--- src/rtl/stack_ctrl.sv ---
// stack_ctrl - hardware stack controller for the 8-bit pipelined processor.
// Owns the stack pointer (architectural R3) and sequences multi-entry PUSH/POP
// bursts to data memory, one entry per cycle, with overflow/underflow
// detection against the window [SP_MIN, SP_INIT].
//
// Ports:
//   clk, rst          clock (rising edge), asynchronous active-low reset
//   op_valid/op_ready request handshake; op_ready is high only in IDLE
//   op_push, op_count operation kind (1 = push) and entry count 0..MAXBURST
//   push_data         entries to push, entry k at [k*DW +: DW], entry 0 first
//   pop_data          popped entries, entry 0 = old top; valid while done=1
//   mem_*             memory port; mem_rdata is valid in the same cycle as mem_re
//   sp                current stack pointer
//   sp_wr_en/data     architectural write-back to R3
//   done              one-cycle completion pulse
//   fault_ovf/unf     pulse with done on a rejected push/pop
//
// state | meaning
// IDLE  | waiting for an operation or an R3 write-back
// PUSH  | writing one entry per cycle at sp, sp post-decrements
// POP   | reading one entry per cycle at sp+1, sp pre-increments
// DONE  | completion pulse; pending R3 write-back lands on exit
module stack_ctrl #(
  parameter int AW = 8,
  parameter int DW = 8,
  parameter logic [AW-1:0] SP_INIT = 8'hFF,
  parameter logic [AW-1:0] SP_MIN  = 8'hC0,
  parameter int MAXBURST = 4,
  parameter int CW = $clog2(MAXBURST + 1)
) (
  input  logic                   clk,
  input  logic                   rst,
  input  logic                   op_valid,
  output logic                   op_ready,
  input  logic                   op_push,
  input  logic [CW-1:0]          op_count,
  input  logic [MAXBURST*DW-1:0] push_data,
  output logic [MAXBURST*DW-1:0] pop_data,
  output logic [AW-1:0]          mem_addr,
  output logic                   mem_we,
  output logic                   mem_re,
  output logic [DW-1:0]          mem_wdata,
  input  logic [DW-1:0]          mem_rdata,
  output logic [AW-1:0]          sp,
  input  logic                   sp_wr_en,
  input  logic [AW-1:0]          sp_wr_data,
  output logic                   done,
  output logic                   fault_ovf,
  output logic                   fault_unf
);

  typedef enum logic [1:0] {
    S_IDLE = 2'd0,
    S_PUSH = 2'd1,
    S_POP  = 2'd2,
    S_DONE = 2'd3
  } state_t;

  state_t                state, state_nxt;
  logic [AW-1:0]         sp_q;
  logic [CW-1:0]         remain;
  logic [CW-1:0]         idx;
  logic [MAXBURST*DW-1:0] push_buf;
  logic [MAXBURST*DW-1:0] pop_buf;
  logic                  ovf_q, unf_q;
  logic                  pend_vld;
  logic [AW-1:0]         pend_data;
  logic                  accept;
  logic                  push_ok, pop_ok;
  logic [AW:0]           sp_ext;

  assign sp       = sp_q;
  assign pop_data = pop_buf;
  assign sp_ext   = {1'b0, sp_q};

  // Push check is sp - n + 1 >= SP_MIN, rearranged so nothing goes negative
  // when sp has been written below the window by software.
  assign push_ok = (sp_ext + (AW+1)'(1)) >= ({1'b0, SP_MIN} + (AW+1)'(op_count));
  assign pop_ok  = (sp_ext + (AW+1)'(op_count)) <= {1'b0, SP_INIT};

  always_ff @(posedge clk or negedge rst) begin
    if (!rst) state <= S_IDLE;
    else      state <= state_nxt;
  end

  always_comb begin
    state_nxt = state;
    op_ready  = 1'b0;
    accept    = 1'b0;
    mem_we    = 1'b0;
    mem_re    = 1'b0;
    mem_addr  = '0;
    mem_wdata = '0;
    done      = 1'b0;
    fault_ovf = 1'b0;
    fault_unf = 1'b0;
    case (state)
      S_IDLE: begin
        // an R3 write-back owns the cycle, so no operation is accepted
        op_ready = !sp_wr_en;
        accept   = op_valid && !sp_wr_en;
        if (accept) begin
          if (op_count == '0)  state_nxt = S_DONE;
          else if (op_push)    state_nxt = push_ok ? S_PUSH : S_DONE;
          else                 state_nxt = pop_ok  ? S_POP  : S_DONE;
        end
      end
      S_PUSH: begin
        mem_we    = 1'b1;
        mem_addr  = sp_q;
        mem_wdata = push_buf[idx*DW +: DW];
        if (remain == CW'(1)) state_nxt = S_DONE;
      end
      S_POP: begin
        mem_re   = 1'b1;
        mem_addr = sp_q + AW'(1);
        if (remain == CW'(1)) state_nxt = S_DONE;
      end
      S_DONE: begin
        done      = 1'b1;
        fault_ovf = ovf_q;
        fault_unf = unf_q;
        state_nxt = S_IDLE;
      end
      default: state_nxt = S_IDLE;
    endcase
  end

  always_ff @(posedge clk or negedge rst) begin
    if (!rst) begin
      sp_q      <= SP_INIT;
      remain    <= '0;
      idx       <= '0;
      push_buf  <= '0;
      pop_buf   <= '0;
      ovf_q     <= 1'b0;
      unf_q     <= 1'b0;
      pend_vld  <= 1'b0;
      pend_data <= '0;
    end else begin
      case (state)
        S_IDLE: begin
          if (sp_wr_en) begin
            sp_q <= sp_wr_data;
          end else if (op_valid) begin
            push_buf <= push_data;
            remain   <= op_count;
            idx      <= '0;
            ovf_q    <= (op_count != '0) &&  op_push && !push_ok;
            unf_q    <= (op_count != '0) && !op_push && !pop_ok;
          end
        end
        S_PUSH, S_POP: begin
          if (state == S_PUSH) begin
            sp_q <= sp_q - AW'(1);
          end else begin
            pop_buf[idx*DW +: DW] <= mem_rdata;
            sp_q <= sp_q + AW'(1);
          end
          remain <= remain - CW'(1);
          idx    <= idx + CW'(1);
          if (sp_wr_en) begin
            pend_vld  <= 1'b1;
            pend_data <= sp_wr_data;
          end
        end
        S_DONE: begin
          ovf_q    <= 1'b0;
          unf_q    <= 1'b0;
          pend_vld <= 1'b0;
          // a write-back arriving in DONE is the newest one, so it wins
          if (sp_wr_en)      sp_q <= sp_wr_data;
          else if (pend_vld) sp_q <= pend_data;
        end
        default: ;
      endcase
    end
  end

endmodule

--- config.mk ---
export PLATFORM = ihp-sg13g2
export DESIGN_NAME = stack_ctrl
export DESIGN_NICKNAME = d
export VERILOG_FILES = /design/src/rtl/stack_ctrl.sv
export SDC_FILE = /design/constraint.sdc
export NUM_CORES = 1
export LEC_CHECK = 0
export BUFFER_PORTS_ARGS = -buffer_cell sg13g2_buf_2
export CORE_MARGIN = 22
export CORE_UTILIZATION = 40
export CTS_BUF_LIST = sg13g2_buf_8
export CTS_CLUSTER_SIZE = 4
export DETAILED_ROUTE_END_ITERATION = 7
export PLACE_DENSITY = 0.63
export RECOVER_POWER = 50
export REMOVE_ABC_BUFFERS = 1
export SYNTH_ARGS = -nofsm -noshare
export SYNTH_HDL_FRONTEND = slang
export SYNTH_SLANG_ARGS = --single-unit
--- constraint.sdc ---
create_clock -name clk -period 1.9 [get_ports clk]
set_input_delay 0.57 -clock clk [delete_from_list [all_inputs] [get_ports clk]]
set_output_delay 0.57 -clock clk [all_outputs]
set_load 0.01 [all_outputs]
==> results.md <==
* TritonCTS clock tree: done
* Final period utilization at 98.2%
* Tap cells at 0
* Run status: complete, but fails checks
* Highest signal layer in the routed design: Metal4
* RePlAce Congestion at 0.544
* Port Buffer Count at 117
* Drt pass-1 iters at 4
* Pin count of the biggest net entering global routing at 17
* Standby leakage power at 0.738 uW
* Cell types with the largest area share after synthesis: dfrbpq_1 51%, mux2_1 16%, mux4_1 3.9%
* Cell count after placement at 578
* Number of standard cells after synthesis at 448
* Final worst path period need at 1870 ps
* Clock latency at the later pin of the worst-skew pair at 230 ps
* Cell area power density at 823 nW/um2
* Number of standard cells in the layout, taps in and fillers out at 610
* Max-slew violation count at 0
* Startpoint type of the worst setup path: register
* Post-synthesis share of cell area spent on xor and xnor gates at 0.332%
* Initial cell density of the core at 41.2%
* Area enclosed by the die boundary at 36800 um2
* Critical path class: register to output pin
* Worst-path cell chain: buf_2 > or4_1 > o21ai_1 > a21oi_1 > a21o_1 > buf_2
* Drt drc at 0
* Max Cap Viol at 0
* Metal4 wire length at 433 um
* Area fraction of the dominant cell type after synthesis at 50.9%
* Number of vias in the routed layout at 3823
* Row cnt at 38
* Primary FF master, synth: dfrbpq_1
* Violations in the final reports: max-fanout violations
* Crit-path most repeated cell: buf_2
* Clock slew at reported path FFs at 30 ps
* CTS Root Buffer Type: buf_8
* Area of the mapped netlist at 8760 um2
* Synthesis-to-finish area growth at 17.1%
* Synthesized flop and latch total at 91
* Vert. Die Dim at 192 um
* Number of distinct library cells after synthesis at 35
* Maximum cell stage delay along the critical path at 250 ps
* Hold violation total from the final report at 0
* Average wire per standard cell at 31.5 um
* Post-synthesis share of cell area spent on and, or, nand and nor gates at 13.2%
* Post-Syn Area per Cell at 19.5 um2
* Number of buffers added by the clock tree synthesis step at 17
* Final-stage net count at 663
* HPWL after DPL at 15300 um
* Level count of the clock H-tree at 4
* Count of fill cells added during filler insertion at 1275
* CP max FO at 6
* Final number of setup-violating endpoints at 0
* Number of warnings issued by yosys at 1
* Area fraction in compound gates after synthesis at 9.22%
* Initial antenna violation count at 0
* Number of top-level pins at 118
* Cell type contributing the most total cell area after synthesis: dfrbpq_1
* Total power after layout at 8440 uW
* Gr usage total at 6.94%
* Post-DRT Antenna Nets at 0
* Register area share after synthesis at 50.9%
* Setup slack after layout at 33.9 ps
* Horizontal extent of the die at 192 um
* Post-synthesis mux area share at 19.9%
* Critical-path cell with the highest stage delay: or4_1
* Peak Freq at 0.536 GHz
* Iteration-0 DRC Markers at 247
* Hold-fix buffers, CTS at 0
* WL Metal2 at 9760 um
* Slew HR at 88.6%
* Final Util at 48.3%
* Slew at the pin closest to its max-slew limit at 285 ps
* Global-route wire length before repair at 28800 um
* Buffer depth of the longest clock path at 2
* Post-place setup slack at 277 ps
* Final wirelength at 19200 um
* Final setup skew at 4.46 ps
* Type of element capturing the critical path: output pin
* Number of max-fanout violations in the final report at 1
* Vias in the first global route at 4116
* Core Area at 21200 um2
* Antenna cells at 0
* Num Clock Sinks at 91
* Amount of wire on Metal3 after detailed routing at 9010 um
* Kind of path behind the tightest hold check: register to register
* Via density per instance at 6.27
* VDD IR-drop max at 0.0116 V
* Worst Path Required at 1330 ps
* Leftover overflow at the end of global routing at 0
* Fraction of layout cells with a size suffix above 1 at 20.0%
* Main combinational cell family by area after synthesis: multiplexers
* Arrival time at the worst endpoint at 1300 ps
critical path, delay by kind of cell, from the launching register on:
kind / cells / cell delay (ps)
buffers and inverters: 2 / 190
and+or+nand+nor: 1 / 250
AOI/OAI and AO/OA: 3 / 420
DFF: 1 / 210
where the power goes:
| group | total (uW) | switching [uW] | internal (uW) |
|---|---|---|---|
| logic | 2990 | 1500 | 1490 |
| registers | 4310 | 400 | 3910 |
| clock network | 1140 | 485 | 659 |
Yosys cell counts (11+ instances only):
master    count
buf_2        19
mux2_1       77
and2_1       13
nand2_1      23
a21oi_1      25
inv_1        18
buf_4        13
dfrbpq_1     91
nor2_1       20
nand3_1      13
a22oi_1      11
o21ai_1      31
final cells by class:
cell class,count,area [um2],area share [%]
inverters,20,112,1.10
clock buffers,17,401,3.91
clock inverters,5,27.2,0.265
multi-input cells,294,3720,36.3
flip-flops and latches,91,4460,43.5
repair buffers,183,1530,14.9
state kept, by name, indices dropped and copies added (netlist names):
name and flops:
pop_data 32, push_buf 32, pend_data 8, sp 8
idx 3, remain 3, state 2, ovf_q 1
pend_vld 1, unf_q 1
worst paths after layout:
check / startpoint / to / slack, ps / cells past startpoint
max in group asynchronous: rst / push_buf[0] / 710 / 3
worst max register to register: sp[2] / sp[4] / 370 / 7
worst min register to register: pend_data[7] / pend_data[7] / 290 / 2
min in group asynchronous: rst / pend_data[5] / 660 / 1
worst max-delay path: sp[3] / mem_addr[5] / 30 / 6
worst min-delay path: pend_data[7] / pend_data[7] / 290 / 2
metrics by stage:
| stage | area [um2] | TNS, ps | hold WS [ps] |
|---|---|---|---|
| detailed placement | 9820 | 0 | 278 |
| CTS | 10300 | 0 | 287 |
| floorplan | 8300 | -12530 | 263 |
| finish | 10300 | 0 | 290 |
| global route | 10300 | -28.1 | 314 |
| global placement | 9820 | 0 | 274 |
cells by family (layout without fill, tap and decap cells):
logic type             Yosys count  count (layout)
AO/OA/AOI/OAI                   80              80
XOR/XNOR                         2               2
buffers and inverters           63             225
flip-flops                      91              91
multiplexers                    86              86
AND/OR/NAND/NOR                126             126
per-layer routing:
layer	vias to the layer above	track usage, %
Metal1	1985	-
Metal2	1769	16.3
Metal3	69	11.9
Metal4	0	0
Metal5	-	0
repair_timing:
item | CTS | global route
setup endpoints to repair | 0 | 10
setup buffers | 0 | 10
endpoints found under the hold margin | 0 | 0
resized for setup | 0 | 2
cells in the final DEF (no fill, tap or decap), types with 6 or more instances in the layout:
cell      count
nand2b_1     10
buf_1        87
and2_1       13
nand4_1       6
inv_1        23
a22oi_1      11
nand2_1      24
o21ai_1      31
nor4_1        6
buf_8        18
buf_2        93
dfrbpq_1     90
nor2_1       20
nor3_1       10
a21oi_1      25
mux4_1        9
a221oi_1      7
nand3_1      13
or2_1         6
mux2_1       77
Note: power is estimated with default switching activity, not from simulation.
